===== config.mk =====
export PLATFORM = asap7
export DESIGN_NAME = imem_fetch_tracker
export DESIGN_NICKNAME = d
export VERILOG_FILES = /design/src/rtl/imem_fetch_tracker.sv
export SDC_FILE = /design/constraint.sdc
export NUM_CORES = 1
export LEC_CHECK = 0
export ABC_AREA = 1
export BUFFER_PORTS_ARGS = -buffer_cell BUFx2_ASAP7_75t_R
export CAP_MARGIN = 25
export CELL_PAD_IN_SITES_DETAIL_PLACEMENT = 0
export CELL_PAD_IN_SITES_GLOBAL_PLACEMENT = 1
export CORE_AREA = 1 1 20.8 26
export CORNER = WC
export CTS_BUF_LIST = BUFx2_ASAP7_75t_R
export CTS_CLUSTER_DIAMETER = 25
export DETAILED_ROUTE_END_ITERATION = 10
export DIE_AREA = 0 0 21.8 27
export HOLD_SLACK_MARGIN = 5.0
export PLACE_DENSITY = 0.68
export SETUP_SLACK_MARGIN = 50.0
export SLEW_MARGIN = 10
export SYNTH_ARGS = -nofsm -noshare
export SYNTH_HDL_FRONTEND = slang
export SYNTH_SLANG_ARGS = --single-unit

===== constraint.sdc =====
# times in ps, capacitances in fF
create_clock -name clk -period 817 [get_ports clk]
set_input_delay 40.85 -clock clk [delete_from_list [all_inputs] [get_ports clk]]
set_output_delay 40.85 -clock clk [all_outputs]
set_load 1 [all_outputs]

===== src/rtl/imem_fetch_tracker.sv =====
// In-order fetch tracker: queues accepted fetch addresses and splices the monitored parcel into responses.
// Optional flush support (stale entries) is enabled with `define IMEM_TRACK_FLUSH_EN.
module imem_fetch_tracker #(
  parameter int XLEN   = 32,
  parameter int DATA_W = 32,
  parameter int DEPTH  = 4,
  localparam int CW    = $clog2(DEPTH + 1)
) (
  input  logic              clk,
  input  logic              reset,
  input  logic              req_valid,
  input  logic              req_ready_in,
  output logic              req_ready_out,
  input  logic [XLEN-1:0]   req_addr,
  input  logic              rsp_valid_in,
  input  logic [DATA_W-1:0] rsp_data_in,
  output logic              rsp_valid_out,
  output logic [DATA_W-1:0] rsp_data_out,
  output logic              rsp_match,
  input  logic [XLEN-1:0]   mon_addr,
  input  logic [15:0]       mon_data,
`ifdef IMEM_TRACK_FLUSH_EN
  input  logic              flush,
`endif
  output logic [CW-1:0]     outstanding,
  output logic              err_orphan
);

  localparam int NP = DATA_W / 16;
  localparam int PW = (DEPTH > 1) ? $clog2(DEPTH) : 1;

  logic [XLEN-1:0]   addr_q [DEPTH];
  logic [PW-1:0]     rd_q, rd_d;
  logic [PW-1:0]     wr_q, wr_d;
  logic [CW-1:0]     cnt_q, cnt_d;
  logic              err_q, err_d;
  logic              full, empty;
  logic              push, pop, fwd, hit;
  logic              head_stale;
  logic [XLEN-1:0]   head_addr;
  logic [DATA_W-1:0] data_d;

  function automatic logic [PW-1:0] nxt(input logic [PW-1:0] p);
    return (p == PW'(DEPTH - 1)) ? '0 : p + 1'b1;
  endfunction

  assign full      = (cnt_q == CW'(DEPTH));
  assign empty     = (cnt_q == '0);
  assign head_addr = addr_q[rd_q];

  assign req_ready_out = reset & req_ready_in & ~full;
  assign push          = req_valid & req_ready_out;
  assign pop           = reset & rsp_valid_in & ~empty;

`ifdef IMEM_TRACK_FLUSH_EN
  logic [DEPTH-1:0] stale_q, stale_d;

  assign head_stale = stale_q[rd_q];

  // Flush marks everything; the slot written this cycle is then revived.
  always_comb begin
    stale_d = stale_q;
    if (flush) stale_d = '1;
    if (push) stale_d[wr_q] = 1'b0;
  end

  always_ff @(posedge clk) begin
    if (!reset) stale_q <= '0;
    else        stale_q <= stale_d;
  end
`else
  assign head_stale = 1'b0;
`endif

  assign fwd           = pop & ~head_stale;
  assign rsp_valid_out = fwd;
  assign rsp_match     = fwd & hit;
  assign rsp_data_out  = data_d;

  always_comb begin
    data_d = rsp_data_in;
    hit    = 1'b0;
    for (int k = 0; k < NP; k++) begin
      if (mon_addr == head_addr + XLEN'(2 * k)) begin
        data_d[16*k +: 16] = mon_data;
        hit                = 1'b1;
      end
    end
  end

  always_comb begin
    rd_d  = pop ? nxt(rd_q) : rd_q;
    wr_d  = push ? nxt(wr_q) : wr_q;
    cnt_d = cnt_q;
    if (push && !pop)      cnt_d = cnt_q + CW'(1);
    else if (pop && !push) cnt_d = cnt_q - CW'(1);
    err_d = err_q | (rsp_valid_in & empty);
  end

  always_ff @(posedge clk) begin
    if (!reset) begin
      rd_q  <= '0;
      wr_q  <= '0;
      cnt_q <= '0;
      err_q <= 1'b0;
    end else begin
      rd_q  <= rd_d;
      wr_q  <= wr_d;
      cnt_q <= cnt_d;
      err_q <= err_d;
    end
  end

  always_ff @(posedge clk) begin
    if (push) addr_q[wr_q] <= req_addr;
  end

  assign outstanding = cnt_q;
  assign err_orphan  = err_q;

endmodule


==> metrics, run 1 <==
status finished, violations left; failing checks setup timing; utilization after layout 37.6%; gpl congestion 0.550; RSZ-0062 raised after global routing yes; main area contributors after synthesis DFFHQNx1 28%, NOR2x1 22%, AO21x1 9.0%, OAI21x1 8.8%, NAND2x1 5.5%; CTS tree built; NumNets Final 1683; crit path time final 887 ps; HPWL Detailed 2750 um; CTS Root Cell BUFx2; HP Class in -> reg; Vert. Die Dim 27 um; largest net degree at the start of global routing 65; Reg2Reg Launch Point outstanding[0]$_SDFFE_PN0P_; vias 11100; Peak VDD IR 0.00112 V; latest clock arrival within the worst-skew pair 129 ps; design area 185 um^2; routing usage on M3 16.9%; vias per cell 6.29; area of the multi-input gates 98.5 um^2; Rows 92; crit path max fanout 7; Leak 2.17 uW; Synth area leader DFFHQNx1; antenna fix cells 0; Hold Fails Final Rpt 0; M2 global-route usage 15.8%; Main synth FF type DFFHQNx1; asr flop ratio synth 0%; Synth top area share 27.7%; WL final 3670 um; Remaining Overflow, GRT 0; PwrDens 4040 mW/mm^2; IO Pins 156; worst path cell trace BUFx12f -> INVx13 -> BUFx12f -> NOR2x2 -> OAI22x1 -> NOR2x2 -> NAND2x2 -> NOR2x1 -> NAND2x1 -> XNOR2x2 -> NAND2x1 -> NOR2x1 -> NAND2x1 -> NOR2x1 -> NAND3x2 -> BUFx4f -> OAI21x1 -> BUFx2; CTS Buffer Depth 2; CTS sink count 138; first drt pass iteration count 4; setup ws final -69.7 ps; Crit Path Category reg -> out; Port Buffers 155; Slew HR 20.9%; max incr delay on CP 135 ps; Yosys warning count 1; Core Region 491 um^2; Fmax 1130 MHz; post-placement cell area 158 um^2; number of global-route vias before repair 10500; Post-synth top cells 365 x NOR2x1, 150 x AO21x1, 138 x DFFHQNx1; global route hottest layer M3; MaxCap Viol Count 0; global-route wire length before repair 5630 um; Reg area 40.3 um^2; crit end category output port; critical path startpoint category register; WL/cell 2.09 um; Initial Util 29.6%; Final ANT Viol Nets 0; Iter 0 DRT Violations 141; CP arrival 846 ps; Die Span X 21.8 um; skew final 11.5 ps; most frequent cell after synthesis NOR2x1; ratio of cells with drive above 1 in the final layout 38.3%; Mapped Cells 1191; number of synthesized register bits 138; die area 589 um^2; final setup fails 33; Area Overhead vs Synth 27.0%; synthesized area 145 um^2; Netlist cell types 35; GRT Overall Usage 7.57%; Max Slew Vio Count 0; Fillers 2449; clk slew on worst S/H paths 58 ps; HP Start req_addr[30]; Final period util 109%; sequential share of the synthesized area 27.7%; M4 usage 1.86%; Syn Nets 1309; Crit-path slowest cell DFFHQNx3; Tightest Pin Transition 253 ps; Required @ worst endpoint 776 ps; Avg Inst Size Synth 0.122 um^2; H-tree Lvls 4; cts bufs inserted 17; # DRC 0
[per-layer routing]
layer / wire length, um / vias up
M1: - / 4632
M2: 1370 / 5937
M3: 1960 / 450
M4: 251 / 55
M5: 92 / 0
M6: 0 / 0
M7: 0 / -
[worst paths after layout]
path	to	slack (ps)	depth (start not counted)
worst max-delay path	rsp_data_out[20]	-70	18
worst min-delay path	addr_q[3][30]$_DFFE_PP_	22	5
worst max register to register	addr_q[3][9]$_DFFE_PP_	205	9
worst min register to register	register	97	1
[repair_timing]
item                       in CTS  in global routing
setup endpoints to repair      33                 33
setup buffers                  60                  8
gates cloned                   11                  1
pin swaps                      63                 38
hold buffers                  145                 16
resized for setup              93                 32
hold endpoints to repair      138                 37
[cell families (layout without fill, tap and decap cells)]
logic type	count (synthesis)	after routing	synth area share [%]
AO/OA/AOI/OAI	316	316	23.0
XOR/XNOR	46	46	5.09
adder cells (fa/ha/maj)	1	1	0.140
buffers and inverters	124	510	6.63
flip-flops	138	138	27.7
AND/OR/NAND/NOR	566	566	37.5
[worst max-delay path: cells and delay by family, from the launching register on]
family,cells,cell delay [ps]
AOI/OAI and AO/OA,2,65
xor gates and xnor gates,1,67
and+or+nand+nor,10,267
buffers and inverters,5,177
DFF,1,135
[power by group]
group | leakage [uW] | total (uW) | internal [uW] | switching, uW
Combinational | 1.69 | 406 | 188 | 216
Clock | 0.0358 | 85.8 | 23.9 | 61.9
Sequential | 0.444 | 255 | 220 | 34.0
Total | 2.17 | 746 | 433 | 312
[cell usage in the layout (no fill, tap or decap), types with 3 or more instances in the layout]
| cell | synthesis | layout |
|---|---|---|
| AND2x2 | 11 | 11 |
| AND3x1 | 12 | 12 |
| AND4x1 | 17 | 17 |
| AO21x1 | 150 | 150 |
| AOI21x1 | 21 | 21 |
| BUFx12f | 8 | 8 |
| BUFx2 | 33 | 367 |
| BUFx3 | 3 | 23 |
| BUFx5 | 0 | 4 |
| BUFx6f | 8 | 16 |
| DFFHQNx1 | 138 | 136 |
| INVx1 | 63 | 59 |
| INVx13 | 0 | 3 |
| INVx2 | 2 | 8 |
| INVx3 | 0 | 3 |
| INVx4 | 0 | 5 |
| INVx5 | 1 | 3 |
| INVx6 | 0 | 3 |
| NAND2x1 | 91 | 83 |
| NAND2x2 | 18 | 26 |
| NAND3x1 | 15 | 14 |
| NAND3x2 | 3 | 4 |
| NOR2x1 | 365 | 323 |
| NOR2x2 | 18 | 60 |
| NOR3x1 | 11 | 11 |
| OAI21x1 | 110 | 110 |
| OAI22x1 | 30 | 30 |
| XNOR2x2 | 3 | 3 |
| XOR2x2 | 42 | 42 |
[registers in the layout, summed over array words and instances (netlist names), named ones only]
register,count
addr_q,128
err_orphan,1
outstanding,3
rd_q,2
wr_q,2
[final cells by class]
class                   instances  share of cell area (%)
repair inverters                5                   0.521
multi-input cells             929                    53.4
flip-flops and latches        138                    21.8
clock inverters                14                   0.664
well taps                     184                    2.91
clock buffers                  17                   0.672
repair buffers                407                    18.3
inverters                      67                    1.79
[stage by stage]
stage               total power, uW  worst slack [ps]  TNS [ps]  hold slack [ps]  cells
detailed placement              602             -18.5      -255             86.2   1489
floorplan                       553               119         0             53.6   1191
finish                          746             -69.7     -1463             21.7   1761
global route                    776              -119     -3011             5.07   1761
global placement                601             -9.09      -118             85.9   1489
CTS                             740             -78.2     -1796             6.69   1736
Power figures use the tool's default switching activity.
==> run 2, diff against run 1 <==
Settings changed: TNS_END_PERCENT set to 50.
==> run 2 against run 1 <==
The flow still finishes with violations (setup timing). Global-route usage hardly changed. Die area is the same. Sequential power hardly changed. Critical path depth unchanged. Sequential cell count stayed put. Non-clock buffer count down 3. Routed wire length increased by 0.19%. Combinational power about the same. Register-to-register slack hardly changed. Via count is essentially flat. Critical path type unchanged. Largest cell class unchanged. Largest power group unchanged.
==> metrics, run 2 (same netlist as run 1, synthesis figures left out) <==
status finished, violations left; failing checks setup timing; GRT Overall Usage 7.56% (about the same); MaxCap Viol Count 0 (unchanged); RSZ-0062 raised after global routing yes; NumNets Final 1680 (-0.18%); Switching Fraction 41.8% (+0.057 points); crit path max fanout 7 (unchanged); Fillers 2443 (-0.24%); Placed Instances 1489 (unchanged); PwrDens 4050 mW/mm^2 (about the same); setup ws final -70.8 ps (-1.08 ps); first drt pass iteration count 4 (unchanged); Port Buffers 155 (unchanged); sequential share of power 34.2% (about the same); P_int 432 uW (-0.21%); number of global-route vias before repair 10500 (-0.029%); Clock power frac 11.5% (about the same); clk slew on worst S/H paths 58 ps (about the same); Rows 92 (unchanged); crit path time final 888 ps (+1.08 ps); Slew HR 21.7% (+0.75 points); hold slack 21.8 ps (+0.126 ps); final setup fails 33 (unchanged); vias per cell 6.30 (+0.15%); largest net degree at the start of global routing 65 (unchanged); Leak 2.16 uW (-0.33%); Peak VDD IR 0.00112 V (-0.13%); antenna fix cells 0 (unchanged); CTS sink count 138 (unchanged); cts bufs inserted 17 (unchanged); Logic pwr share 54.4% (about the same); Required @ worst endpoint 776 ps (about the same); Max Slew Vio Count 0 (unchanged); ratio of cells with drive above 1 in the final layout 38.2% (-0.12 points); WL/cell 2.09 um (+0.36%); IO Pins 156 (unchanged); critical path startpoint category register; Crit Path Category reg -> out; Iter 0 DRT Violations 139 (-1.4%); Die Span X 21.8 um (unchanged); Reg with most FFs addr_q; Fmax 1130 MHz (-0.12%); CP arrival 847 ps (about the same); Remaining Overflow, GRT 0 (unchanged); H-tree Lvls 4 (unchanged); # DRC 0 (unchanged); area of the multi-input gates 98.5 um^2 (about the same); gpl congestion 0.550 (unchanged); CTS tree built; CTS Buffer Depth 2 (unchanged); Area Overhead vs Synth 26.9%; Vert. Die Dim 27 um (unchanged); Net Sw Power 312 uW (about the same); Final period util 109% (+0.13 points); HPWL Detailed 2750 um (unchanged); latest clock arrival within the worst-skew pair 129 ps (about the same); most common library cell in the layout ignoring fill and taps BUFx2; fin cells 1758 (-0.17%); HP Class in -> reg; global-route wire length before repair 5620 um (about the same); WL final 3680 um (+0.19%); Hold Fails Final Rpt 0 (unchanged); max FFs per register 128 (unchanged); Tightest Pin Transition 251 ps (-2.40 ps); Final ANT Viol Nets 0 (unchanged); Reg area 40.3 um^2 (unchanged); Core Region 491 um^2 (unchanged); skew final 11.6 ps (+0.112 ps); vias 11100 (-0.018%); commonest cells after routing, fill and taps aside 367 x BUFx2, 323 x NOR2x1, 150 x AO21x1; CTS Root Cell BUFx2; Initial Util 29.6% (unchanged); crit end category output port; die area 589 um^2 (unchanged)
run 2: cell types whose count changed in the layout (fill, tap and decap cells not counted), sizes merged:
cell  before  now
BUF      424  421
run 2: routing by layer:
layer | global-route usage, % | share of wire, % | vias up | routed length, um
M1 | - | - | 4626 | -
M2 | 15.9 | 38 | 5977 | 1390
M3 | 16.8 | 53 | 418 | 1960
M4 | 1.86 | 6.4 | 51 | 235
M5 | 1.80 | 2.5 | 0 | 93
M6 | 0 | 0 | 0 | 0
M7 | 0 | 0 | - | 0
run 2: power groups by stage:
stage                     registers [uW]  logic, uW  clock network [uW]
after global placement               259        342                   0
after global routing                 257        424                93.0
final                                255        405                85.6
after CTS                            254        397                87.8
after detailed placement             259        343                   0
after floorplan                      256        297                   0
run 2: worst max-delay path: stages, from the launching register on:
cell	delay (ps)
DFFHQNx3	135
BUFx12f	50
INVx13	22
BUFx12f	31
NOR2x2	18
OAI22x1	50
NOR2x2	45
NAND2x2	27
NOR2x1	23
NAND2x1	29
XNOR2x2	67
NAND2x1	22
NOR2x1	22
NAND2x1	20
NOR2x1	27
NAND3x2	35
BUFx4f	42
OAI21x1	15
BUFx2	32
run 2: area by class of cell:
class,count,area share [%]
Tap cell,184,2.91
Inverter,67,1.78
Clock inverter,14,0.665
Timing Repair inverter,5,0.522
Sequential cell,138,21.9
Multi-Input combinational cell,929,53.5
Clock buffer,17,0.672
Timing Repair Buffer,404,18.1
run 2: worst paths after layout:
check / slack (ps) / from / end / cells after the start
worst max-delay path: -71 / register / rsp_data_out[20] / 18
worst min-delay path: 22 / req_addr[30] / addr_q[3][30]$_DFFE_PP_ / 5
worst max register to register: 206 / outstanding[0]$_SDFFE_PN0P_ / addr_q[3][9]$_DFFE_PP_ / 9
worst min register to register: 97 / rd_q[0]$_SDFFE_PN0P_ / register / 1
run 2: through the flow:
stage	setup WS, ps	TNS, ps	cell area, um^2	util (%)	power, uW
2_1_floorplan	119	0	145	-	553
3_3_place_gp	-9.09	-118	158	32.1	601
3_5_place_dp	-18.5	-255	158	32.1	602
4_1_cts	-78.2	-1796	182	37.0	740
5_1_grt	-119	-3021	184	37.5	775
6_report	-70.8	-1501	184	37.5	746
run 2: what timing repair did:
item | CTS | global route
gates resized for setup | 94 | 29
hold buffers | 145 | 16
endpoints found under the hold margin | 138 | 37
setup buffers | 58 | 7
pin swaps | 65 | 34
cloned | 11 | 1
endpoints found under the setup margin | 33 | 33
==> run 3, diff against run 2 <==
Settings changed: RECOVER_POWER set to 50.
==> run 3 against run 2 <==
The flow finishes with violations (slew limit, setup timing). Global-route usage unchanged. Utilization about the same. Die area unchanged. Critical path depth unchanged. Sequential power about the same. Cell count unchanged. Routed wire length unchanged. Total power about the same. Count of clock-buffer cells in the layout unchanged. Register-to-register slack got worse by 70 ps. Sequential cell count unchanged. Via count about the same. Critical path type unchanged.
==> metrics, run 3 (same netlist as run 1, synthesis figures left out) <==
die area 589 um^2 (unchanged); Final period util 109% (about the same); CTS Buffer Depth 2 (unchanged); Reg area 40.3 um^2 (unchanged); vias per cell 6.30 (about the same); Rows 92 (unchanged); # DRC 0 (unchanged); Area Overhead vs Synth 26.8% (about the same); cts bufs inserted 17 (unchanged); Fmax 1130 MHz (about the same); clk slew on worst S/H paths 58 ps (about the same); failing checks slew limit, setup timing; latest clock arrival within the worst-skew pair 129 ps (about the same); skew final 11.6 ps (+0.00330 ps); CTS tree built; RSZ-0062 raised after global routing yes; Core Region 491 um^2 (unchanged); sequential share of power 34.1% (about the same); ratio of cells with drive above 1 in the final layout 38.2% (unchanged); gpl congestion 0.550 (unchanged); number of global-route vias before repair 10500 (unchanged); largest net degree at the start of global routing 65 (unchanged); Initial Util 29.6% (unchanged); Die Span X 21.8 um (unchanged); HP Class in -> reg; CTS Root Cell BUFx2; commonest cells after routing, fill and taps aside 370 x BUFx2, 323 x NOR2x1, 150 x AO21x1; Switching Fraction 41.8% (about the same); GRT Overall Usage 7.56% (unchanged); NumNets Final 1680 (unchanged); crit path max fanout 7 (unchanged); Net Sw Power 312 uW (about the same); fin cells 1758 (unchanged); Final ANT Viol Nets 0 (unchanged); Crit Path Category reg -> out; MaxCap Viol Count 0 (unchanged); Hold Fails Final Rpt 0 (unchanged); HPWL Detailed 2750 um (unchanged); Peak VDD IR 0.00112 V (about the same); PwrDens 4050 mW/mm^2 (+0.13%); CP arrival 847 ps (about the same); H-tree Lvls 4 (unchanged); Leak 2.15 uW (-0.39%); WL final 3680 um (unchanged); Remaining Overflow, GRT 0 (unchanged); WL/cell 2.09 um (unchanged); max FFs per register 128 (unchanged); crit end category output port; Reg with most FFs addr_q; setup slack at placement -18.5 ps (unchanged); hold slack 21.8 ps (+0.00220 ps); area of the multi-input gates 98.5 um^2 (unchanged); Clock power frac 11.5% (about the same); status finished, violations left; setup ws final -70.8 ps (+0.00700 ps); Iter 0 DRT Violations 141 (+1.4%); Vert. Die Dim 27 um (unchanged); first drt pass iteration count 4 (unchanged); critical path startpoint category register; Port Buffers 155 (unchanged); design area 184 um^2 (about the same); final setup fails 33 (unchanged); Fillers 2448 (+0.20%); Tightest Pin Transition 482 ps (+231 ps); antenna fix cells 0 (unchanged); Max Slew Vio Count 195 (+195); Logic pwr share 54.4% (about the same); global-route wire length before repair 5620 um (unchanged); post-placement cell area 158 um^2 (unchanged); CTS sink count 138 (unchanged); vias 11100 (-0.027%); IO Pins 156 (unchanged); crit path time final 888 ps (-0.00700 ps); Slew HR -50.6% (-72 points); Placed Instances 1489 (unchanged); P_int 432 uW (+0.10%); total chip power 746 uW (about the same); Required @ worst endpoint 776 ps (about the same); most common library cell in the layout ignoring fill and taps BUFx2
run 3: cell count changes in the layout (fill, tap and decap cells not counted):
cell   previous run  this run
BUFx2           367       370
BUFx5             4         1
run 3: path summary, 6_finish.rpt:
path / start / to / slack [ps] / cells past startpoint
max: register / rsp_data_out[20] / -71 / 18
min: req_addr[30] / addr_q[3][30]$_DFFE_PP_ / 22 / 5
max reg2reg: outstanding[0]$_SDFFE_PN0P_ / addr_q[1][27]$_DFFE_PP_ / 136 / 9
min reg2reg: rd_q[0]$_SDFFE_PN0P_ / register / 98 / 1
run 3: final cells by class:
cell class	instances	area share, %
clock buffer	17	0.673
timing repair inverter	5	0.522
sequential	138	21.9
timing repair buffer	404	18.1
inverter	67	1.78
clock inverter	14	0.665
tap	184	2.91
multi-input combinational	929	53.5
run 3: worst max-delay path, cell delays in order (launching register included):
cell      delay, ps
DFFHQNx3        135
BUFx12f          50
INVx13           22
BUFx12f          31
NOR2x2           18
OAI22x1          50
NOR2x2           45
NAND2x2          27
NOR2x1           23
NAND2x1          29
XNOR2x2          67
NAND2x1          22
NOR2x1           22
NAND2x1          20
NOR2x1           27
NAND3x2          35
BUFx4f           42
OAI21x1          15
BUFx2            32
run 3: power groups by stage:
stage / clock [uW] / combinational, uW / sequential (uW)
3_3_place_gp: 0 / 342 / 259
2_1_floorplan: 0 / 297 / 256
6_report: 85.7 / 406 / 255
5_1_grt: 93.0 / 425 / 257
3_5_place_dp: 0 / 343 / 259
4_1_cts: 87.8 / 397 / 254
run 3: metal layers:
metal / vias up / wire length, um / share of wire [%] / GRT usage [%]
M7: - / 0 / 0 / 0
M6: 0 / 0 / 0 / 0
M5: 0 / 93 / 2.5 / 1.80
M4: 51 / 235 / 6.4 / 1.86
M3: 416 / 1960 / 53 / 16.8
M2: 5976 / 1390 / 38 / 15.9
M1: 4626 / - / - / -
run 3: metrics by stage:
stage	util, %	TNS (ps)
CTS	37.0	-1796
global placement	32.1	-118
finish	37.5	-1501
detailed placement	32.1	-255
global route	37.5	-3021
floorplan	-	0
run 3: timing repair:
item,4_1_cts,5_1_grt
endpoints found under the setup margin,33,33
hold endpoints to repair,138,37
setup buffers,58,7
pin swaps,65,34
gates resized for setup,94,29
gates cloned,11,1
hold buffers,145,16
